Note: the PDK is modified. The flow below ran on IHP SG13G2 with a modified .lib file, in which the cells' delays, pin capacitances and power were randomly rescaled. The results are therefore not those of the original IHP SG13G2. The other PDK files (.lef, .gds, wire RC) are unchanged.

### src/rtl/wb_rr_arbiter_pkg.sv
// Shared types and constants for the two-master Wishbone round-robin arbiter.
package wb_rr_arbiter_pkg;

    localparam int unsigned ADR_W       = 32;
    localparam int unsigned DAT_W       = 32;
    localparam int unsigned SEL_W       = 4;
    localparam int unsigned DEF_TIMEOUT = 1024;

    typedef enum logic [1:0] {
        ST_IDLE = 2'd0,
        ST_GNT0 = 2'd1,
        ST_GNT1 = 2'd2
    } arb_state_e;

    // Tie-break from IDLE: the master that did not own the bus last time wins.
    function automatic arb_state_e rr_pick(input logic last_gnt);
        return last_gnt ? ST_GNT0 : ST_GNT1;
    endfunction

endpackage

### src/rtl/wb_rr_arbiter_if.sv
// One Wishbone classic bus segment. The arbiter sees each LM32 master through
// the slave modport and drives the shared downstream port through master.
interface wb_rr_arbiter_if;
    import wb_rr_arbiter_pkg::*;

    logic [ADR_W-1:0] adr;
    logic [DAT_W-1:0] dat_w;
    logic [DAT_W-1:0] dat_r;
    logic [SEL_W-1:0] sel;
    logic             we;
    logic             cyc;
    logic             stb;
    logic             ack;
    logic             err;

    // Bus initiator view; the downstream interconnect never reports err.
    modport master (
        output adr, dat_w, sel, we, cyc, stb,
        input  dat_r, ack
    );

    // Bus target view.
    modport slave (
        input  adr, dat_w, sel, we, cyc, stb,
        output dat_r, ack, err
    );

endinterface

### src/rtl/wb_rr_arbiter_tmo.sv
// Bus-timeout watchdog counter: clear wins over increment so the count never
// wraps, and tc flags the last cycle a granted strobe may wait for ack.
module wb_rr_arbiter_tmo #(
    parameter int unsigned TIMEOUT = 1024,
    parameter int unsigned TMO_W   = 10
) (
    input  logic clk,
    input  logic reset,
    input  logic clr,
    input  logic inc,
    output logic tc
);

    localparam logic [TMO_W-1:0] TC_VAL = TMO_W'(TIMEOUT - 1);

    logic [TMO_W-1:0] cnt;

    // Wait counter: cleared on any clr, otherwise counts granted-strobe cycles.
    always_ff @(posedge clk or posedge reset) begin
        if (reset) begin
            cnt <= '0;
        end else if (clr) begin
            cnt <= '0;
        end else if (inc) begin
            cnt <= cnt + TMO_W'(1);
        end
    end

    assign tc = (cnt == TC_VAL);

endmodule

### src/rtl/wb_rr_arbiter.sv
// Two-master round-robin Wishbone arbiter (LM32 instruction + data buses) in
// front of the address decoder. Grant is locked for the whole cyc; a strobe
// left unacknowledged for TIMEOUT cycles is aborted with err to its master,
// an irq pulse, and the offending address captured for firmware.
//
//  state   | meaning
//  --------+-----------------------------------------------------------
//  IDLE    | no owner, slave sees cyc=stb=0 and zeroed address/data
//  GNT0    | master0 (instruction) owns the slave until it drops cyc
//  GNT1    | master1 (data) owns the slave until it drops cyc
module wb_rr_arbiter
    import wb_rr_arbiter_pkg::*;
#(
    parameter int unsigned TIMEOUT = DEF_TIMEOUT,
    parameter int unsigned TMO_W   = $clog2(TIMEOUT)
) (
    input  logic                clk,
    input  logic                reset,
    wb_rr_arbiter_if.slave      m0,
    wb_rr_arbiter_if.slave      m1,
    wb_rr_arbiter_if.master     s,
    output logic                tmo_irq,
    output logic [ADR_W-1:0]    tmo_adr
);

    arb_state_e state;
    arb_state_e state_nxt;
    logic       last_gnt;
    logic       last_gnt_nxt;

    logic       gnt0;
    logic       gnt1;
    logic       gnt_stb;
    logic       tmo_tc;
    logic       tmo_fire;
    logic       tmo_clr;

    assign gnt0    = (state == ST_GNT0);
    assign gnt1    = (state == ST_GNT1);
    assign gnt_stb = (gnt0 & m0.stb) | (gnt1 & m1.stb);

    // A timeout only fires on a live granted strobe; a coincident ack wins.
    assign tmo_fire = gnt_stb & tmo_tc & ~s.ack;
    assign tmo_clr  = ~gnt_stb | s.ack | tmo_fire;

    wb_rr_arbiter_tmo #(
        .TIMEOUT (TIMEOUT),
        .TMO_W   (TMO_W)
    ) u_tmo (
        .clk   (clk),
        .reset (reset),
        .clr   (tmo_clr),
        .inc   (gnt_stb),
        .tc    (tmo_tc)
    );

    // Arbitration state and round-robin history.
    always_ff @(posedge clk or posedge reset) begin
        if (reset) begin
            state    <= ST_IDLE;
            last_gnt <= 1'b1;
        end else begin
            state    <= state_nxt;
            last_gnt <= last_gnt_nxt;
        end
    end

    // Next grant: cyc-locked ownership, hand over directly when the other waits.
    always_comb begin
        state_nxt    = state;
        last_gnt_nxt = last_gnt;
        unique case (state)
            ST_IDLE: begin
                if (m0.cyc && m1.cyc) begin
                    state_nxt = rr_pick(last_gnt);
                end else if (m0.cyc) begin
                    state_nxt = ST_GNT0;
                end else if (m1.cyc) begin
                    state_nxt = ST_GNT1;
                end
            end
            ST_GNT0: begin
                if (!m0.cyc) begin
                    last_gnt_nxt = 1'b0;
                    state_nxt    = m1.cyc ? ST_GNT1 : ST_IDLE;
                end
            end
            ST_GNT1: begin
                if (!m1.cyc) begin
                    last_gnt_nxt = 1'b1;
                    state_nxt    = m0.cyc ? ST_GNT0 : ST_IDLE;
                end
            end
            default: begin
                state_nxt = ST_IDLE;
            end
        endcase
    end

    // Route the owner to the slave; the abort cycle withdraws cyc/stb.
    always_comb begin
        s.adr   = '0;
        s.dat_w = '0;
        s.sel   = '0;
        s.we    = 1'b0;
        s.cyc   = 1'b0;
        s.stb   = 1'b0;
        if (gnt0) begin
            s.adr   = m0.adr;
            s.dat_w = m0.dat_w;
            s.sel   = m0.sel;
            s.we    = m0.we;
            s.cyc   = m0.cyc & ~tmo_fire;
            s.stb   = m0.stb & ~tmo_fire;
        end else if (gnt1) begin
            s.adr   = m1.adr;
            s.dat_w = m1.dat_w;
            s.sel   = m1.sel;
            s.we    = m1.we;
            s.cyc   = m1.cyc & ~tmo_fire;
            s.stb   = m1.stb & ~tmo_fire;
        end
    end

    // Read data is shared; only ack/err are qualified by ownership.
    assign m0.dat_r = s.dat_r;
    assign m1.dat_r = s.dat_r;
    assign m0.ack   = s.ack & gnt0 & m0.stb;
    assign m1.ack   = s.ack & gnt1 & m1.stb;
    assign m0.err   = tmo_fire & gnt0;
    assign m1.err   = tmo_fire & gnt1;
    assign tmo_irq  = tmo_fire;

    // Sticky record of the last address that timed out.
    always_ff @(posedge clk or posedge reset) begin
        if (reset) begin
            tmo_adr <= '0;
        end else if (tmo_fire) begin
            tmo_adr <= s.adr;
        end
    end

endmodule

### src/flat_wrapper.sv
// flat-port wrapper written by rule: the top's interface ports become plain ports
module wb_rr_arbiter_flat import wb_rr_arbiter_pkg::*;
#(
    parameter int unsigned TIMEOUT = DEF_TIMEOUT,
    parameter int unsigned TMO_W   = $clog2(TIMEOUT)
)
  (clk, reset, tmo_irq, tmo_adr, m0_adr, m0_dat_w, m0_sel, m0_we, m0_cyc, m0_stb, m0_dat_r, m0_ack, m0_err, m1_adr, m1_dat_w, m1_sel, m1_we, m1_cyc, m1_stb, m1_dat_r, m1_ack, m1_err, s_adr, s_dat_w, s_sel, s_we, s_cyc, s_stb, s_dat_r, s_ack);
  wb_rr_arbiter_if m0_i ();
  wb_rr_arbiter_if m1_i ();
  wb_rr_arbiter_if s_i ();
  input  logic clk;
  input  logic reset;
  output logic tmo_irq;
  output logic [ADR_W-1:0] tmo_adr;
  input wire logic [$bits(m0_i.adr)-1:0] m0_adr;
  input wire logic [$bits(m0_i.dat_w)-1:0] m0_dat_w;
  input wire logic [$bits(m0_i.sel)-1:0] m0_sel;
  input wire logic [$bits(m0_i.we)-1:0] m0_we;
  input wire logic [$bits(m0_i.cyc)-1:0] m0_cyc;
  input wire logic [$bits(m0_i.stb)-1:0] m0_stb;
  output wire logic [$bits(m0_i.dat_r)-1:0] m0_dat_r;
  output wire logic [$bits(m0_i.ack)-1:0] m0_ack;
  output wire logic [$bits(m0_i.err)-1:0] m0_err;
  input wire logic [$bits(m1_i.adr)-1:0] m1_adr;
  input wire logic [$bits(m1_i.dat_w)-1:0] m1_dat_w;
  input wire logic [$bits(m1_i.sel)-1:0] m1_sel;
  input wire logic [$bits(m1_i.we)-1:0] m1_we;
  input wire logic [$bits(m1_i.cyc)-1:0] m1_cyc;
  input wire logic [$bits(m1_i.stb)-1:0] m1_stb;
  output wire logic [$bits(m1_i.dat_r)-1:0] m1_dat_r;
  output wire logic [$bits(m1_i.ack)-1:0] m1_ack;
  output wire logic [$bits(m1_i.err)-1:0] m1_err;
  output wire logic [$bits(s_i.adr)-1:0] s_adr;
  output wire logic [$bits(s_i.dat_w)-1:0] s_dat_w;
  output wire logic [$bits(s_i.sel)-1:0] s_sel;
  output wire logic [$bits(s_i.we)-1:0] s_we;
  output wire logic [$bits(s_i.cyc)-1:0] s_cyc;
  output wire logic [$bits(s_i.stb)-1:0] s_stb;
  input wire logic [$bits(s_i.dat_r)-1:0] s_dat_r;
  input wire logic [$bits(s_i.ack)-1:0] s_ack;
  assign m0_i.adr = m0_adr;
  assign m0_i.dat_w = m0_dat_w;
  assign m0_i.sel = m0_sel;
  assign m0_i.we = m0_we;
  assign m0_i.cyc = m0_cyc;
  assign m0_i.stb = m0_stb;
  assign m0_dat_r = m0_i.dat_r;
  assign m0_ack = m0_i.ack;
  assign m0_err = m0_i.err;
  assign m1_i.adr = m1_adr;
  assign m1_i.dat_w = m1_dat_w;
  assign m1_i.sel = m1_sel;
  assign m1_i.we = m1_we;
  assign m1_i.cyc = m1_cyc;
  assign m1_i.stb = m1_stb;
  assign m1_dat_r = m1_i.dat_r;
  assign m1_ack = m1_i.ack;
  assign m1_err = m1_i.err;
  assign s_adr = s_i.adr;
  assign s_dat_w = s_i.dat_w;
  assign s_sel = s_i.sel;
  assign s_we = s_i.we;
  assign s_cyc = s_i.cyc;
  assign s_stb = s_i.stb;
  assign s_i.dat_r = s_dat_r;
  assign s_i.ack = s_ack;
  wb_rr_arbiter #(.TIMEOUT(TIMEOUT), .TMO_W(TMO_W)) u_core (.clk(clk), .reset(reset), .m0(m0_i), .m1(m1_i), .s(s_i), .tmo_irq(tmo_irq), .tmo_adr(tmo_adr));
endmodule
### config.mk
export PLATFORM = ihp-sg13g2
export DESIGN_NAME = wb_rr_arbiter_flat
export DESIGN_NICKNAME = d
export VERILOG_FILES = /design/src/rtl/wb_rr_arbiter_pkg.sv /design/src/rtl/wb_rr_arbiter_if.sv /design/src/rtl/wb_rr_arbiter_tmo.sv /design/src/rtl/wb_rr_arbiter.sv /design/src/flat_wrapper.sv
export SDC_FILE = /design/constraint.sdc
export NUM_CORES = 1
export LEC_CHECK = 0
export ABC_AREA = 1
export BUFFER_PORTS_ARGS = -buffer_cell sg13g2_buf_2
export CORE_MARGIN = 25
export CORE_UTILIZATION = 41
export CTS_CLUSTER_SIZE = 4
export DETAILED_ROUTE_END_ITERATION = 10
export GPL_TIMING_DRIVEN = 0
export LIB_FILES = /design/modified/sg13g2_stdcell_typ_1p20V_25C.lib
export PLACE_DENSITY = 0.85
export SYNTH_ARGS = -nofsm -noshare
export SYNTH_HDL_FRONTEND = slang
export SYNTH_SLANG_ARGS = --single-unit
### constraint.sdc
create_clock -name clk -period 2.2 [get_ports clk]
set_clock_uncertainty 0.2 [all_clocks]
set_input_delay 0.11 -clock clk [delete_from_list [all_inputs] [get_ports clk]]
set_output_delay 0.11 -clock clk [all_outputs]
set_load 0.01 [all_outputs]
### ihp-sg13g2_excerpts/config.mk
# From ihp-sg13g2/config.mk (excerpt)
# The design's config.mk overrides what is set with ?=.
export DONT_USE_CELLS += \
sg13g2_lgcp_1 \
sg13g2_sighold \
sg13g2_slgcp_1 \
sg13g2_dfrbp_2
export MIN_ROUTING_LAYER    ?= Metal2
export MAX_ROUTING_LAYER    ?= Metal5
### ihp-sg13g2_excerpts/tech.lef
# From ihp-sg13g2/lef/sg13g2_tech.lef (excerpt)
LAYER Metal1
  TYPE ROUTING ;
  DIRECTION HORIZONTAL ;
  PITCH 0.42 ;
  WIDTH 0.16 ;
END Metal1
LAYER Metal2
  TYPE ROUTING ;
  DIRECTION VERTICAL ;
  PITCH 0.48 ;
  WIDTH 0.20 ;
END Metal2
LAYER Metal3
  TYPE ROUTING ;
  DIRECTION HORIZONTAL ;
  PITCH 0.42 ;
  WIDTH 0.20 ;
END Metal3
LAYER Metal4
  TYPE ROUTING ;
  DIRECTION VERTICAL ;
  PITCH 0.48 ;
  WIDTH 0.20 ;
END Metal4
LAYER Metal5
  TYPE ROUTING ;
  DIRECTION HORIZONTAL ;
  PITCH 0.42 ;
  WIDTH 0.20 ;
END Metal5
# From ihp-sg13g2/lef/sg13g2_stdcell.lef (excerpt)
SITE CoreSite
  CLASS CORE ;
  SIZE 0.48 BY 3.78 ;
END CoreSite
### ihp-sg13g2_excerpts/setRC.tcl
# From ihp-sg13g2/setRC.tcl (excerpt)
# Resistance in kohm and capacitance in pF, per um of wire. Final timing uses extracted values instead.
set_layer_rc -layer Metal2 -resistance 2.53519E-03 -capacitance 1.69121E-04
set_layer_rc -layer Metal3 -resistance 1.54329E-03 -capacitance 1.82832E-04
set_layer_rc -layer Metal4 -resistance 6.31424E-04 -capacitance 1.66454E-04
set_layer_rc -layer Metal5 -resistance 6.84051E-04 -capacitance 8.57431E-05
set_wire_rc -signal -resistance 2.07259E-03 -capacitance 1.73072E-04
set_wire_rc -clock -resistance 2.48603E-03 -capacitance 1.44812E-04
### ihp-sg13g2_excerpts/modified/cells.lib
/* modified .lib (not the original values) */
/* An excerpt, not the whole library; the values are the modified ones that the flow read. It holds,
   for a selection of cell families, the type with the most total area after synthesis of the first
   run. Some cells of the worst setup path after synthesis of the first run are included. Delay
   tables are given for some arcs of that path, cut to the rows and columns near its slews and
   loads. The other tables are samples, cut to their first index points. Other cells, attributes and
   tables are omitted. */
/* /design/modified/sg13g2_stdcell_typ_1p20V_25C.lib (modified) */
library (sg13g2_stdcell_typ_1p20V_25C) {
  delay_model : table_lookup;
  capacitive_load_unit (1,pf);
  leakage_power_unit : "1pW";
  time_unit : "1ns";
  voltage_unit : "1V";
  nom_voltage : 1.2;
  power_lut_template (POWER_7x7ds1) {
    variable_1 : input_transition_time;
    variable_2 : total_output_net_capacitance;
  }
  lu_table_template (TIMING_DELAY_7x7ds1) {
    variable_1 : input_net_transition;
    variable_2 : total_output_net_capacitance;
  }
  power_lut_template (passive_POWER_7x1ds1) {
    variable_1 : input_transition_time;
  }
  cell (sg13g2_a22oi_1) {
    area : 10.8486;
    cell_leakage_power : 156.917;
    pin (Y) {
      direction : "output";
      function : "!((A1*A2)+(B1*B2))";
      timing () {
        related_pin : "A1";
        timing_sense : negative_unate;
        timing_type : combinational;
        cell_rise (TIMING_DELAY_7x7ds1) {
          index_1 ("0.0186, 0.0966, 0.174");
          index_2 ("0.001, 0.0234, 0.039");
          values ( \
            "0.0659719, 0.226371, 0.336404", \
            "0.100074, 0.267004, 0.377492", \
            "0.120354, 0.300826, 0.412303" \
          );
        }
      }
    }
    pin (A1) {
      direction : "input";
      capacitance : 0.00387951;
      rise_capacitance : 0.00385071;
      fall_capacitance : 0.00390831;
    }
    pin (A2) {
      direction : "input";
      capacitance : 0.00386961;
      rise_capacitance : 0.00393383;
      fall_capacitance : 0.00380541;
    }
    pin (B1) {
      direction : "input";
      capacitance : 0.00379734;
      rise_capacitance : 0.00396881;
      fall_capacitance : 0.00362587;
    }
    pin (B2) {
      direction : "input";
      capacitance : 0.00376924;
      rise_capacitance : 0.00384849;
      fall_capacitance : 0.00369;
    }
  }
  cell (sg13g2_buf_1) {
    area : 7.2576;
    cell_leakage_power : 127.968;
    pin (X) {
      direction : "output";
      function : "A";
    }
    pin (A) {
      direction : "input";
      capacitance : 0.00248973;
      rise_capacitance : 0.002522;
      fall_capacitance : 0.00245746;
    }
  }
  cell (sg13g2_buf_16) {
    area : 45.36;
    pin (X) {
      direction : "output";
      function : "A";
      timing () {
        related_pin : "A";
        timing_sense : positive_unate;
        timing_type : combinational;
        cell_fall (TIMING_DELAY_7x7ds1) {
          index_1 ("0.0186, 0.0966");
          index_2 ("0.001, 0.3744");
          values ( \
            "0.0940531, 0.193044", \
            "0.149234, 0.250153" \
          );
        }
      }
    }
    pin (A) {
      direction : "input";
      capacitance : 0.0187549;
      rise_capacitance : 0.0190694;
      fall_capacitance : 0.0184404;
    }
  }
  cell (sg13g2_dfrbpq_1) {
    area : 48.9888;
    cell_leakage_power : 643.25;
    pin (Q) {
      direction : "output";
      function : "IQ";
      timing () {
        related_pin : "CLK";
        timing_sense : non_unate;
        timing_type : rising_edge;
        cell_rise (TIMING_DELAY_7x7ds1) {
          index_1 ("0.0186, 0.0966");
          index_2 ("0.001, 0.0234");
          values ( \
            "0.201642, 0.285807", \
            "0.250109, 0.335016" \
          );
        }
      }
    }
    pin (CLK) {
      direction : "input";
      capacitance : 0.00246502;
      rise_capacitance : 0.00264272;
      fall_capacitance : 0.00225769;
      internal_power () {
        rise_power (passive_POWER_7x1ds1) {
          index_1 ("0.0186, 0.0966, 0.174");
          values ( \
            "0.0086165, 0.00831519, 0.00833578" \
          );
        }
      }
    }
    pin (D) {
      direction : "input";
      capacitance : 0.00126346;
      rise_capacitance : 0.00125448;
      fall_capacitance : 0.00127245;
    }
    pin (RESET_B) {
      direction : "input";
      capacitance : 0.00452713;
      rise_capacitance : 0.00453597;
      fall_capacitance : 0.00451976;
    }
    ff (IQ,IQN) {
      clear : "RESET_B'";
      clocked_on : "CLK";
      next_state : "D";
    }
  }
  cell (sg13g2_inv_1) {
    area : 5.4432;
    cell_leakage_power : 73.0837;
    pin (Y) {
      direction : "output";
      function : "!(A)";
      timing () {
        related_pin : "A";
        timing_sense : negative_unate;
        timing_type : combinational;
        cell_rise (TIMING_DELAY_7x7ds1) {
          index_1 ("0.0186, 0.0966, 0.174");
          index_2 ("0.001, 0.0234");
          values ( \
            "0.0300245, 0.123949", \
            "0.0581568, 0.185973", \
            "0.0722106, 0.235104" \
          );
        }
      }
    }
    pin (A) {
      direction : "input";
      capacitance : 0.00255203;
      rise_capacitance : 0.00259809;
      fall_capacitance : 0.00250598;
    }
  }
  cell (sg13g2_nand2_1) {
    area : 7.2576;
    cell_leakage_power : 112.931;
    pin (Y) {
      direction : "output";
      function : "!(A*B)";
      timing () {
        related_pin : "B";
        timing_sense : negative_unate;
        timing_type : combinational;
        cell_fall (TIMING_DELAY_7x7ds1) {
          index_1 ("0.0186, 0.0966");
          index_2 ("0.001, 0.0234");
          values ( \
            "0.0315548, 0.115358", \
            "0.053725, 0.148554" \
          );
        }
      }
      internal_power () {
        related_pin : "B";
        rise_power (POWER_7x7ds1) {
          index_1 ("0.0186, 0.0966, 0.174");
          index_2 ("0.001, 0.0234, 0.039");
          values ( \
            "0.00128516, 0.00138236, 0.0013661", \
            "0.00118465, 0.00129268, 0.0012961", \
            "0.0012613, 0.00125205, 0.0012765" \
          );
        }
      }
    }
    pin (A) {
      direction : "input";
      capacitance : 0.00357855;
      rise_capacitance : 0.00363027;
      fall_capacitance : 0.00352683;
    }
    pin (B) {
      direction : "input";
      capacitance : 0.00369287;
      rise_capacitance : 0.00383908;
      fall_capacitance : 0.00354665;
    }
  }
  cell (sg13g2_nand2_2) {
    area : 10.8864;
    pin (Y) {
      direction : "output";
      function : "!(A*B)";
      timing () {
        related_pin : "A";
        timing_sense : negative_unate;
        timing_type : combinational;
        cell_rise (TIMING_DELAY_7x7ds1) {
          index_1 ("0.0186, 0.0966");
          index_2 ("0.001, 0.0468");
          values ( \
            "0.0184003, 0.0780238", \
            "0.0350747, 0.116417" \
          );
        }
      }
    }
    pin (A) {
      direction : "input";
      capacitance : 0.00693361;
      rise_capacitance : 0.00704843;
      fall_capacitance : 0.0068188;
    }
    pin (B) {
      direction : "input";
      capacitance : 0.00708428;
      rise_capacitance : 0.00738086;
      fall_capacitance : 0.0067877;
    }
  }
  cell (sg13g2_nand4_1) {
    area : 10.8864;
    pin (Y) {
      direction : "output";
      function : "!(A*B*C*D)";
      timing () {
        related_pin : "A";
        timing_sense : negative_unate;
        timing_type : combinational;
        cell_fall (TIMING_DELAY_7x7ds1) {
          index_1 ("0.0186, 0.0966, 0.174");
          index_2 ("0.001, 0.0234");
          values ( \
            "0.051428, 0.212589", \
            "0.0749554, 0.242551", \
            "0.0915327, 0.272471" \
          );
        }
      }
    }
    pin (A) {
      direction : "input";
      capacitance : 0.00356008;
      rise_capacitance : 0.00359906;
      fall_capacitance : 0.00352108;
    }
    pin (B) {
      direction : "input";
      capacitance : 0.00373282;
      rise_capacitance : 0.00385266;
      fall_capacitance : 0.00361298;
    }
    pin (C) {
      direction : "input";
      capacitance : 0.00375605;
      rise_capacitance : 0.00389164;
      fall_capacitance : 0.00362045;
    }
    pin (D) {
      direction : "input";
      capacitance : 0.00371918;
      rise_capacitance : 0.00387037;
      fall_capacitance : 0.003568;
    }
  }
  cell (sg13g2_nor2b_2) {
    area : 12.7008;
    cell_leakage_power : 308.834;
    pin (Y) {
      direction : "output";
      function : "!(A+!B_N)";
      timing () {
        related_pin : "A";
        timing_sense : negative_unate;
        timing_type : combinational;
        cell_rise (TIMING_DELAY_7x7ds1) {
          index_1 ("0.0966, 0.174");
          index_2 ("0.001, 0.0468");
          values ( \
            "0.0754188, 0.297297", \
            "0.0907037, 0.346658" \
          );
        }
      }
    }
    pin (A) {
      direction : "input";
      capacitance : 0.0061821;
      rise_capacitance : 0.0063525;
      fall_capacitance : 0.00601171;
    }
    pin (B_N) {
      direction : "input";
      capacitance : 0.00292171;
      rise_capacitance : 0.00297027;
      fall_capacitance : 0.00287315;
    }
  }
  cell (sg13g2_o21ai_1) {
    area : 9.072;
    cell_leakage_power : 108.91;
    pin (Y) {
      direction : "output";
      function : "!((A1+A2)*B1)";
      timing () {
        related_pin : "A1";
        timing_sense : negative_unate;
        timing_type : combinational;
        cell_rise (TIMING_DELAY_7x7ds1) {
          index_1 ("0.0186, 0.0966");
          index_2 ("0.001, 0.0234");
          values ( \
            "0.0601573, 0.201264", \
            "0.0858135, 0.230429" \
          );
        }
      }
      internal_power () {
        related_pin : "B1";
        rise_power (POWER_7x7ds1) {
          index_1 ("0.0186, 0.0966, 0.174");
          index_2 ("0.001, 0.0234");
          values ( \
            "0.00124282, 0.0016197", \
            "0.00113027, 0.00144649", \
            "0.00123908, 0.00134034" \
          );
        }
      }
    }
    pin (A1) {
      direction : "input";
      capacitance : 0.00300068;
      rise_capacitance : 0.00308312;
      fall_capacitance : 0.00291824;
    }
    pin (A2) {
      direction : "input";
      capacitance : 0.00297313;
      rise_capacitance : 0.00313951;
      fall_capacitance : 0.00280676;
    }
    pin (B1) {
      direction : "input";
      capacitance : 0.00285657;
      rise_capacitance : 0.00293666;
      fall_capacitance : 0.00277648;
    }
  }
  cell (sg13g2_xnor2_1) {
    area : 14.5152;
    cell_leakage_power : 239.563;
    pin (Y) {
      direction : "output";
      function : "!(A^B)";
      timing () {
        related_pin : "A";
        timing_sense : non_unate;
        timing_type : combinational;
        cell_rise (TIMING_DELAY_7x7ds1) {
          index_1 ("0.0186, 0.0966");
          index_2 ("0.001, 0.0234, 0.039");
          values ( \
            "0.0522203, 0.178958, 0.265293", \
            "0.0786603, 0.20984, 0.296524" \
          );
        }
      }
    }
    pin (A) {
      direction : "input";
      capacitance : 0.00730833;
      rise_capacitance : 0.00735147;
      fall_capacitance : 0.00726518;
    }
    pin (B) {
      direction : "input";
      capacitance : 0.0066148;
      rise_capacitance : 0.00664249;
      fall_capacitance : 0.00658711;
    }
  }
}
Results with the modified .lib:
# Use of the excerpt's cells after synthesis of the first run
# cell n total_area_um2
set synth_cells_by_type {}
lappend synth_cells_by_type {dfrbpq_1 45 2204.5}
lappend synth_cells_by_type {nand2_1 117 849.1}
lappend synth_cells_by_type {o21ai_1 75 680.4}
lappend synth_cells_by_type {buf_1 80 580.6}
lappend synth_cells_by_type {inv_1 98 533.4}
lappend synth_cells_by_type {nand4_1 36 391.9}
lappend synth_cells_by_type {nand2_2 29 315.7}
lappend synth_cells_by_type {buf_16 3 136.1}
lappend synth_cells_by_type {xnor2_1 4 58.1}
lappend synth_cells_by_type {nor2b_2 2 25.4}
lappend synth_cells_by_type {a22oi_1 1 10.8}
lappend synth_cells_by_type {{other types (10)} 37 410.1}
lappend synth_cells_by_type {{all cells} 527 6196.1}

# Cell delays on the worst setup path before layout of the first run
# OpenSTA, ideal clock, no wires.
dict set report synth_path_start {
  path_type {register to register}
  launch_clk_at_ns 0.0000
}
# cell pins edges input_transition_ns output_load_pF arc_delay_ns
set synth_arcs {}
lappend synth_arcs {dfrbpq_1 {CLK to Q} {rise to rise} 0.0000 0.0173 0.2511}
lappend synth_arcs {nand3_1 {B to Y} {rise to fall} 0.1027 0.0151 0.1547}
lappend synth_arcs {nor2b_2 {A to Y} {fall to rise} 0.1367 0.0140 0.1514}
lappend synth_arcs {nand4_1 {A to Y} {rise to fall} 0.1363 0.0096 0.1506}
lappend synth_arcs {nor2b_2 {A to Y} {fall to rise} 0.1385 0.0062 0.1110}
lappend synth_arcs {nand4_1 {A to Y} {rise to fall} 0.0939 0.0093 0.1359}
lappend synth_arcs {buf_8 {A to X} {fall to fall} 0.1298 0.0800 0.2079}
lappend synth_arcs {buf_16 {A to X} {fall to fall} 0.0719 0.0682 0.1498}
lappend synth_arcs {nand2_2 {A to Y} {fall to rise} 0.0451 0.0038 0.0282}
lappend synth_arcs {nand2_1 {B to Y} {rise to fall} 0.0295 0.0013 0.0357}
dict set report synth_capture {
  t_arrival_ns 1.3762
  required_time_ns 1.8454
  slack_ns 0.4692
}

Results with the modified .lib:
==> results of run 1 <==
==> flip-flops by register name (all words and copies together) (netlist names) <==
signal,cells
u_core.last_gnt,1
u_core.u_tmo.cnt,10
u_core.state,2
u_core.tmo_adr,32
==> metrics by stage <==
step           std cells  hold slack (ns)
2_1_floorplan        527           0.0235
3_3_place_gp         843            0.140
3_5_place_dp         881            0.146
4_1_cts              989         0.000152
5_1_grt             1008            0.103
6_report            1008            0.105
==> cells by family after synthesis <==
| kind of cell | synth area share (%) |
|---|---|
| xor+xnor | 1.41 |
| flops | 35.6 |
| buf+inv | 23.0 |
| compound gates | 11.2 |
| simple gates | 28.8 |
==> how the worst max path moves through the flow <==
stage                                    from                  to  slack, ns  depth (start not counted)
final                     u_core.u_tmo.cnt[1]              m0_err     -0.008                          9
after global routing      u_core.u_tmo.cnt[1]              m0_err      -0.16                          9
after CTS                 u_core.u_tmo.cnt[0]              m0_err      -0.19                         11
after detailed placement      u_core.state[0]              m0_err      -1.17                         13
after global placement                  reset   u_core.tmo_adr[7]      -0.07                          2
after floorplan           u_core.u_tmo.cnt[0]  u_core.tmo_adr[10]       0.47                          9
==> critical path, delay by kind of cell, from the launching register on <==
| family | cells | cell delay [ns] |
|---|---|---|
| DFF | 1 | 0.26 |
| and+or+nand+nor | 6 | 0.77 |
| buffers and inverters | 3 | 0.49 |
==> power groups by stage <==
stage	logic [uW]	registers [uW]	clock network, uW
after floorplan	707	918	0
after global placement	1460	923	0
after detailed placement	1560	921	0
after CTS	1980	907	317
after global routing	2500	911	368
final	2370	911	328
==> area by class of cell <==
class,count,share of cell area [%]
multi-input combinational,288,21.8
inverter,100,5.05
clock inverter,3,0.138
timing repair buffer,469,43.8
sequential,45,18.7
clock buffer,9,1.10
buffer,94,9.40
==> per-layer routing <==
| metal | track usage (%) | vias up | share of wire [%] |
|---|---|---|---|
| Metal1 | - | 2572 | - |
| Metal3 | 22.7 | 439 | 45 |
| Metal5 | 0 | - | 0.029 |
| Metal4 | 1.04 | 6 | 10 |
| Metal2 | 34.1 | 2710 | 44 |
==> placed cells by master, fill, tap and decap left out, types with 3 or more instances in the layout <==
cell type      instances
buf_2                330
buf_1                122
nand2_1              113
inv_1                 93
o21ai_1               75
dlygate4sd3_1         67
dfrbpq_1              39
nand4_1               36
nand2_2               33
buf_8                 26
nand3_1               15
buf_16                15
buf_4                 12
inv_4                  7
dfrbpq_2               6
xnor2_1                4
nand2b_1               3
==> repair_timing <==
action	4_1_cts	5_1_grt
setup buffers	32	25
hold buffers	66	2
hold endpoints to repair	35	2
resized for setup	79	64
cloned	0	0
setup endpoints to repair	111	104
pin swaps	9	9
==> reports/qor.yml, run 1 <==
run_status:
  status: "complete, but fails checks"
  violations: "setup timing"
worst_setup_path:
  worstSetupEndpointType: "output port"
  r2r_end: "u_core.tmo_adr[21]"
  crit_slowest_cell: "dfrbpq_2"
  critPathKind: "reg2out"
  cp-start-kind: "register"
  critPathArrivalTime_ns: 1.90
  r2r_start: "u_core.u_tmo.cnt[1]"
  path_cells: "nand3_1 > nor2b_2 > nand4_1 > nor2b_2 > nand4_1 > buf_8 > buf_16 > nor2_2 > buf_2"
  reg2regPathDepth: 12
  reg2reg_setup_slack_ns: 0.05
  worst-path-max-fanout: 4
  critPathRequiredTime_ns: 1.89
  slowest_delay_ns: 0.26
yosys:
  netlist_area_sq_um: 6200
  synth.area.top_cells: "dfrbpq_1 36%, nand2_1 14%, o21ai_1 11%, buf_1 9.4%, inv_1 8.6%"
  synth_common_cells: "117 x nand2_1, 98 x inv_1, 80 x buf_1"
  synthCells: 527
  synth_cell_type_count: 21
  ys_ff_latch: 45
  synth_most_common_cell: "nand2_1"
  synth_top_area_share_pct: 35.6
  synth_top_flop_cell: "dfrbpq_1"
  synth_warnings: 1
  ys_seq_area_share_pct: 35.6
  synth_nets: 704
  synth_top_area_cell: "dfrbpq_1"
  avgSynthCellArea_sq_um: 11.8
sta:
  finalHoldViolations: 0
  maxSlewViolCount: 0
  fin_crit_sh_pct: 100
  max-slew-margin-rel_pct: 83.8
  max_freq_mhz: 453
  worst_pin_slew_ns: 0.406
  fanout_violations: 0
  rsz0062_at_grt: "yes"
  setup_ws_ns: -0.00838
  period_minus_slack_ns: 2.21
  fin_tns_setup_ns: -0.00838
  setup_viol: 1
power_and_ir_drop:
  pwr-share-seq_pct: 25.3
  switching_share_pct: 41.6
  clkPwrFrac_pct: 9.1
  comb_power_share_pct: 65.6
  totalPowerFinal_uw: 3610
  p_leak_uw: 0.347
  intPower_uw: 2100
  ir_drop_v: 0.0104
  powerDensity_nw_per_um2: 304
  switching_power_uw: 1500
layout:
  insertedDiodeCount: 0
  nets: 1184
  syn_to_final_growth_pct: 91.3
  seqCellArea_sq_um: 2220
  multi_input_area_sq_um: 2580
  final_core_utilization_pct: 80.0
  final_cell_area_sq_um: 11900
  drive_gt1_share_pct: 43.3
  nFillCells: 539
placement:
  placed_area_sq_um: 9340
  dp_slack_ns: -1.17
  io_buffers: 316
  gp_congestion: 0.737
  dp.final_hpwl_mm: 24.2
die:
  dieArea_sq_um: 29900
  dieHeight_um: 173
  io_pins: 349
  fp.dieW_um: 173
  coreArea_sq_um: 14800
  rows: 32
  tap_cells: 0
  start_util_pct: 41.9
global_route:
  grt-ovfl-total: 0
  grt_pass1_wl_mm: 46.0
  grt_max_degree: 9
  grt_pass1_vias: 5238
  grt_use_total_pct: 14.1
  antenna_found_initial: 0
clock_tree:
  cts.clk_slew.worst_paths_ns: 0.07
  cts_buffers: 9
  clock_sinks: 45
  clockBufferDepth: 2
  htreeDepth: 3
  cts_tree: "done"
  clockRootBuffer: "buf_4"
  clock_latency_ns: 0.38
route:
  drt-initial-drc-count: 550
  drt-pass1-iter-count: 4
  routed_wl_mm: 34.8
  vias: 5727
  drc_errors: 0
  via_per_inst: 5.68
  wl_metal3_mm: 15.8
  drtAntennaViolNets: 0
  wl_metal2_mm: 15.5
  wl_per_cell_um: 34.5
  wl_metal4_mm: 3.57
hold_path:
  holdCritStartpoint: "s_ack"
  hold_end: "u_core.u_tmo.cnt[9]"
  hold_path_class: "in2reg"
  hold_depth: 7
run:
  drv_cap: 0
Note: power is estimated with default switching activity, not from simulation.
==> inputs of run 2 (changes only) <==
Settings changed: CORE_UTILIZATION 41 to 40, PLACE_DENSITY 0.85 to 0.82.
Results with the modified .lib:
==> run 2 against run 1 <==
  * The flow still finishes with violations (setup timing)
  * Clock power is 3% lower
  * Design area down 1.0%
  * Die area up 1.8%
  * Sequential share of layout area up 0.19 points
  * Total power down 1.7%
  * Critical path type unchanged
  * Critical endpoint is now m1_err
  * Largest cell class unchanged
==> reports/qor.yml, run 2 (same netlist as run 1, synthesis figures left out) <==
run_status:
  status: "complete, but fails checks"  # unchanged
  violations: "setup timing"  # unchanged
power_and_ir_drop:
  ir_drop_v: 0.00689  # was 0.0104 V
  intPower_uw: 2080  # was 2100 uW
  comb_power_share_pct: 65.3  # was 65.6%
  switching_power_uw: 1460  # was 1500 uW
  powerDensity_nw_per_um2: 302  # was 304 nW/um^2
  switching_share_pct: 41.3  # was 41.6%
  p_leak_uw: 0.354  # was 0.347 uW
  pwr-share-seq_pct: 25.7  # was 25.3%
  clkPwrFrac_pct: 9.0  # was 9.1%
route:
  drt-pass1-iter-count: 4  # unchanged
  vias: 5526  # was 5,727
  wl_metal4_mm: 2.20  # was 3.57 mm
  drc_errors: 0  # unchanged
  drtAntennaViolNets: 0  # unchanged
  drt-initial-drc-count: 424  # was 550
  wl_metal3_mm: 15.3  # was 15.8 mm
  wl_metal2_mm: 16.0  # was 15.5 mm
  wl_per_cell_um: 33.8  # was 34.5 um
  topRoutingLayerUsed: "Metal5"  # unchanged
  via_per_inst: 5.55  # was 5.68
  routed_wl_mm: 33.6  # was 34.8 mm
clock_tree:
  htreeDepth: 3  # unchanged
  cts_tree: "done"  # unchanged
  cts.clk_slew.worst_paths_ns: 0.07  # about the same
  clockBufferDepth: 2  # unchanged
  clock_latency_ns: 0.37  # was 0.38 ns
  clockRootBuffer: "buf_4"  # unchanged
  clock_sinks: 45  # unchanged
  cts_buffers: 9  # unchanged
placement:
  dp.final_hpwl_mm: 24.2  # about the same
  io_buffers: 316  # unchanged
  gp_congestion: 0.761  # was 0.737
  placed_cells: 880  # was 881
layout:
  insertedDiodeCount: 0  # unchanged
  top_regs: "u_core.tmo_adr x32, u_core.u_tmo.cnt x10, u_core.state x2"  # unchanged
  nets: 1172  # was 1,184
  nFillCells: 592  # was 539
  fin_cells: 996  # was 1,008
  syn_to_final_growth_pct: 89.3  # was 91.3%
  drive_gt1_share_pct: 43.6  # was 43.3%
  largest_register_ffs: 32  # unchanged
  layout_common_cells: "326 x buf_2, 112 x nand2_1, 112 x buf_1, 94 x inv_1, 75 x o21ai_1"  # was 330 x buf_2, 122 x buf_1, 113 x nand2_1, 93 x inv_1, 75 x o21ai_1
  layout_commonest_cell: "buf_2"  # unchanged
  regMostFlops: "u_core.tmo_adr"  # unchanged
sta:
  setup_viol: 8  # was 1
  setup_ws_ns: -0.0941  # was -0.00838 ns
  fin_crit_sh_pct: 104  # was 100%
  whs_ns: 0.159  # was 0.105 ns
  rsz0062_at_grt: "yes"  # unchanged
  maxSlewViolCount: 0  # unchanged
  worst_pin_slew_ns: 0.329  # was 0.406 ns
  max-slew-margin-rel_pct: 86.9  # was 83.8%
  finalHoldViolations: 0  # unchanged
  fanout_violations: 0  # unchanged
  max_freq_mhz: 436  # was 453 MHz
  period_minus_slack_ns: 2.29  # was 2.21 ns
global_route:
  antenna_found_initial: 0  # unchanged
  grt_pass1_wl_mm: 43.2  # was 46.0 mm
  grt-ovfl-total: 0  # unchanged
  grt_use_total_pct: 13.2  # was 14.1%
  grt_pass1_vias: 5089  # was 5,238
  grt_max_degree: 9  # unchanged
worst_setup_path:
  cp-start-kind: "register"  # unchanged
  reg2reg_setup_slack_ns: 0.04  # was 0.05 ns
  worst-path-max-fanout: 3  # was 4
  critPathArrivalTime_ns: 1.98  # was 1.90 ns
  critPathRequiredTime_ns: 1.89  # about the same
  critPathKind: "reg2out"  # unchanged
  worstSetupEndpointType: "output port"  # unchanged
die:
  coreArea_sq_um: 15000  # was 14,800 sq um
  tap_cells: 0  # unchanged
  rows: 32  # unchanged
  dieHeight_um: 174  # was 173 um
  start_util_pct: 41.4  # was 41.9%
  io_pins: 349  # unchanged
  dieArea_sq_um: 30400  # was 29,900 sq um
  fp.dieW_um: 174  # was 173 um
hold_path:
  hold_path_class: "in2reg"  # unchanged
run:
  drv_cap: 0  # unchanged
[run 2: path summary, 6_finish.rpt]
path / to / from / cells after the start
worst max-delay path: m1_err / u_core.state[0] / 12
worst min-delay path: u_core.u_tmo.cnt[9] / s_ack / 7
worst max register to register: u_core.tmo_adr[22] / u_core.state[0] / 11
worst min register to register: u_core.tmo_adr[19] / u_core.tmo_adr[19] / 2
max in group asynchronous: u_core.tmo_adr[16] / reset / 5
min in group asynchronous: u_core.tmo_adr[26] / reset / 3
[run 2: critical path, cell delays in order, from the launching register on]
cell	delay, ns
dfrbpq_2	0.29
inv_4	0.06
nand2_2	0.06
buf_8	0.13
o21ai_1	0.13
nand2_2	0.11
inv_8	0.05
nand4_1	0.14
buf_8	0.19
buf_16	0.13
buf_16	0.11
nor2_2	0.06
buf_2	0.15
[run 2: cell type report]
class                   count  area (sq um)  area share (%)
plain buffers              94          1080            9.23
inverters                 100           597            5.09
flip-flops and latches     45          2220            18.9
clock inverters             3          16.3           0.139
repair buffers            457          5100            43.5
clock buffers               9           131            1.11
multi-input cells         288          2580            22.0
[run 2: power by group through the flow]
stage	registers (uW)	clock network, uW	logic [uW]
floorplan	918	0	707
global placement	923	0	1460
detailed placement	921	0	1560
CTS	910	311	2030
global route	911	349	2450
finish	911	319	2310
[run 2: per-layer routing]
layer,vias to the layer above,global-route usage [%]
Metal5,-,0.0916
Metal3,322,21.9
Metal2,2652,31.4
Metal1,2550,-
Metal4,2,0.450
[run 2: per-stage QoR]
step / worst slack (ns) / instance area (sq um) / util (%) / setup TNS (ns) / total power, uW
6_report: -0.0941 / 11700 / 78.3 / -0.260 / 3540
5_1_grt: -0.240 / 11700 / 78.3 / -4.07 / 3710
4_1_cts: -0.188 / 11300 / 75.4 / -0.995 / 3250
3_5_place_dp: -1.08 / 9330 / 62.3 / -45.28 / 2480
3_3_place_gp: -0.0357 / 9060 / 60.5 / -1.03 / 2380
2_1_floorplan: 0.469 / 6200 / - / 0 / 1630
[run 2: repair_timing]
action	CTS	global route
setup buffers	21	21
endpoints found under the setup margin	111	93
hold buffers	67	1
endpoints found under the hold margin	35	1
resized for setup	87	46
pin swaps	4	7
gates cloned	0	0
==> inputs of run 3 (changes only) <==
Settings changed: CORE_UTILIZATION 40 to 37, GPL_TIMING_DRIVEN 0 to not set, PLACE_DENSITY 0.82 to 0.79.
Clock period 2.2 ns to 1.95 ns, I/O delays scaled along.
Results with the modified .lib:
==> run 3 against run 2 <==
  * The run still ends with setup timing unresolved
  * Register-to-register slack got worse by 0.08 ns
  * Final cell count decreased by 11%
  * Design area decreased by 8.5%
  * Global-route usage decreased by 1.6 points
  * Sequential share of layout area increased by 1.7 points
  * Critical path depth decreased by 4
  * Clock power increased by 10%
  * Routed wire length decreased by 11%
  * Largest power group unchanged
  * Highest routed layer unchanged
==> reports/qor.yml, run 3 (same netlist as run 1, synthesis figures left out) <==
layout:
  layout_commonest_cell: "buf_2"  # unchanged
  largest_register_ffs: 32  # unchanged
  layout_common_cells: "256 x buf_2, 116 x nand2_1, 98 x dlygate4sd3_1, 96 x inv_1, 75 x o21ai_1"  # was 326 x buf_2, 112 x nand2_1, 112 x buf_1, 94 x inv_1, 75 x o21ai_1
  final_core_utilization_pct: 66.9  # was 78.3%
  nets: 1059  # was 1,172
  regMostFlops: "u_core.tmo_adr"  # unchanged
  final_cell_area_sq_um: 10700  # was 11,700 sq um
  drive_gt1_share_pct: 39.3  # was 43.6%
  insertedDiodeCount: 0  # unchanged
  top_regs: "u_core.tmo_adr x32, u_core.u_tmo.cnt x10, u_core.state x2"  # unchanged
  syn_to_final_growth_pct: 73.2  # was 89.3%
route:
  vias: 5014  # was 5,526
  topRoutingLayerUsed: "Metal5"  # unchanged
  drtAntennaViolNets: 0  # unchanged
  drc_errors: 0  # unchanged
  drt-initial-drc-count: 390  # was 424
  routed_wl_mm: 30.0  # was 33.6 mm
  wl_per_cell_um: 34.0  # was 33.8 um
  wl_metal2_mm: 13.7  # was 16.0 mm
  wl_metal3_mm: 13.5  # was 15.3 mm
  drt-pass1-iter-count: 4  # unchanged
  via_per_inst: 5.68  # was 5.55
  wl_metal4_mm: 2.68  # was 2.20 mm
placement:
  gp_congestion: 0.601  # was 0.761
  dp.final_hpwl_mm: 18.3  # was 24.2 mm
  dp_slack_ns: -0.0212  # was -1.08 ns
  io_buffers: 252  # was 316
  placed_area_sq_um: 8090  # was 9330 sq um
die:
  rows: 33  # was 32
  start_util_pct: 38.6  # was 41.4%
  tap_cells: 0  # unchanged
  fp.dieW_um: 179  # was 174 um
  io_pins: 349  # unchanged
  dieArea_sq_um: 32200  # was 30,400 sq um
  coreArea_sq_um: 16000  # was 15,000 sq um
  dieHeight_um: 179  # was 174 um
sta:
  period_minus_slack_ns: 2.19
  setup_viol: 23  # was 8
  max_freq_mhz: 457
  max-slew-margin-rel_pct: 87.6  # was 86.9%
  fanout_violations: 0  # unchanged
  worst_pin_slew_ns: 0.312  # was 0.329 ns
  finalHoldViolations: 0  # unchanged
  fin_crit_sh_pct: 112
  setup_ws_ns: -0.239  # was -0.0941 ns
  rsz0062_at_grt: "yes"  # unchanged
  maxSlewViolCount: 0  # unchanged
global_route:
  grt_max_degree: 9  # unchanged
  grt-ovfl-total: 0  # unchanged
  grt_pass1_wl_mm: 39.3  # was 43.2 mm
  grt_pass1_vias: 4663  # was 5,089
  antenna_found_initial: 0  # unchanged
  grt_use_total_pct: 11.6  # was 13.2%
clock_tree:
  cts_tree: "done"  # unchanged
  clock_latency_ns: 0.37  # about the same
  cts_buffers: 9  # unchanged
  htreeDepth: 3  # unchanged
  clockRootBuffer: "buf_4"  # unchanged
  clockBufferDepth: 2  # unchanged
  cts.clk_slew.worst_paths_ns: 0.07  # about the same
  clock_sinks: 45  # unchanged
run:
  drv_cap: 0  # unchanged
worst_setup_path:
  worstSetupEndpointType: "output port"  # unchanged
  critPathKind: "reg2out"  # unchanged
  r2r_start: "u_core.u_tmo.cnt[2]"  # was u_core.state[0]
  reg2reg_setup_slack_ns: -0.04  # was 0.04 ns
  r2r_end: "u_core.tmo_adr[25]"  # was u_core.tmo_adr[22]
  critPathRequiredTime_ns: 1.65  # was 1.89 ns
  cp-start-kind: "register"  # unchanged
  reg2regPathDepth: 10  # was 11
  critPathArrivalTime_ns: 1.89  # was 1.98 ns
  worst-path-max-fanout: 4  # was 3
run_status:
  violations: "setup timing"  # unchanged
  status: "complete, but fails checks"  # unchanged
power_and_ir_drop:
  totalPowerFinal_uw: 3710  # was 3540 uW
  ir_drop_v: 0.00725  # was 0.00689 V
  p_leak_uw: 0.442  # was 0.354 uW
  powerDensity_nw_per_um2: 346  # was 302 nW/um^2
hold_path:
  hold_depth: 7  # unchanged
  holdCritStartpoint: "s_ack"  # unchanged
  hold_end: "u_core.tmo_adr[18]"  # was u_core.u_tmo.cnt[9]
  hold_path_class: "in2reg"  # unchanged
[run 3: cell types whose count changed in the layout (fill, tap and decap cells not counted), moves of 2 or more]
cell           change
buf_16             -8
inv_4              -6
buf_1             -66
buf_2             -70
nand2_1            +4
inv_2              +3
dfrbpq_1           +3
dfrbpq_2           -3
inv_1              +2
nand2_2            -4
dlygate4sd3_1     +31
[run 3: stage by stage]
step                hold WS (ns)  instances  setup TNS [ns]
finish                     0.158        883           -1.51
global route               0.187        883           -8.29
CTS                        0.167        864           -6.85
detailed placement      -0.00495        746          -0.138
global placement        -0.00495        746               0
floorplan                 0.0110        527               0
[run 3: timing repair]
item	CTS	global route
pin swaps	3	17
resized for setup	52	57
setup buffers	9	22
endpoints found under the setup margin	108	115
hold endpoints to repair	99	0
hold buffers	98	0
[run 3: routing by layer]
| metal | vias up | track usage (%) |
|---|---|---|
| Metal1 | 2321 | - |
| Metal2 | 2335 | 27.9 |
| Metal3 | 350 | 18.3 |
| Metal4 | 8 | 1.53 |
| Metal5 | - | 0 |
[run 3: area by class of cell]
cell class                      instances  area (sq um)
Fill cell                             698          5310
Sequential cell                        45          2210
Clock buffer                            9           131
Inverter                              100           582
Clock inverter                          3          16.3
Timing Repair Buffer                  438          5230
Multi-Input combinational cell        288          2570
[run 3: critical path, stage by stage (launching register included)]
cell and delay (ns):
dfrbpq_2 0.27, nand3_1 0.12, nor2b_2 0.11, nand4_1 0.16
nor2b_2 0.13, nand4_1 0.25, buf_8 0.24, nor2_2 0.08
buf_2 0.15
[run 3: worst max-delay path by stage]
stage                    endpoint  slack, ns           startpoint  depth (start not counted)
3_3_place_gp   u_core.tmo_adr[30]       0.05      u_core.state[0]                          8
5_1_grt                    m0_err      -0.40  u_core.u_tmo.cnt[2]                          8
2_1_floorplan  u_core.tmo_adr[10]       0.22  u_core.u_tmo.cnt[0]                          9
6_report                   m1_err      -0.24  u_core.u_tmo.cnt[2]                          8
4_1_cts                    m0_err      -0.23  u_core.u_tmo.cnt[1]                          8
3_5_place_dp   u_core.tmo_adr[21]      -0.02      u_core.state[1]                         11
[run 3: report_power, final]
part	total [uW]	internal [uW]	switching [uW]
Combinational	2340	1040	1300
Clock	351	150	200
Sequential	1020	1000	17.0
Total	3710	2190	1520
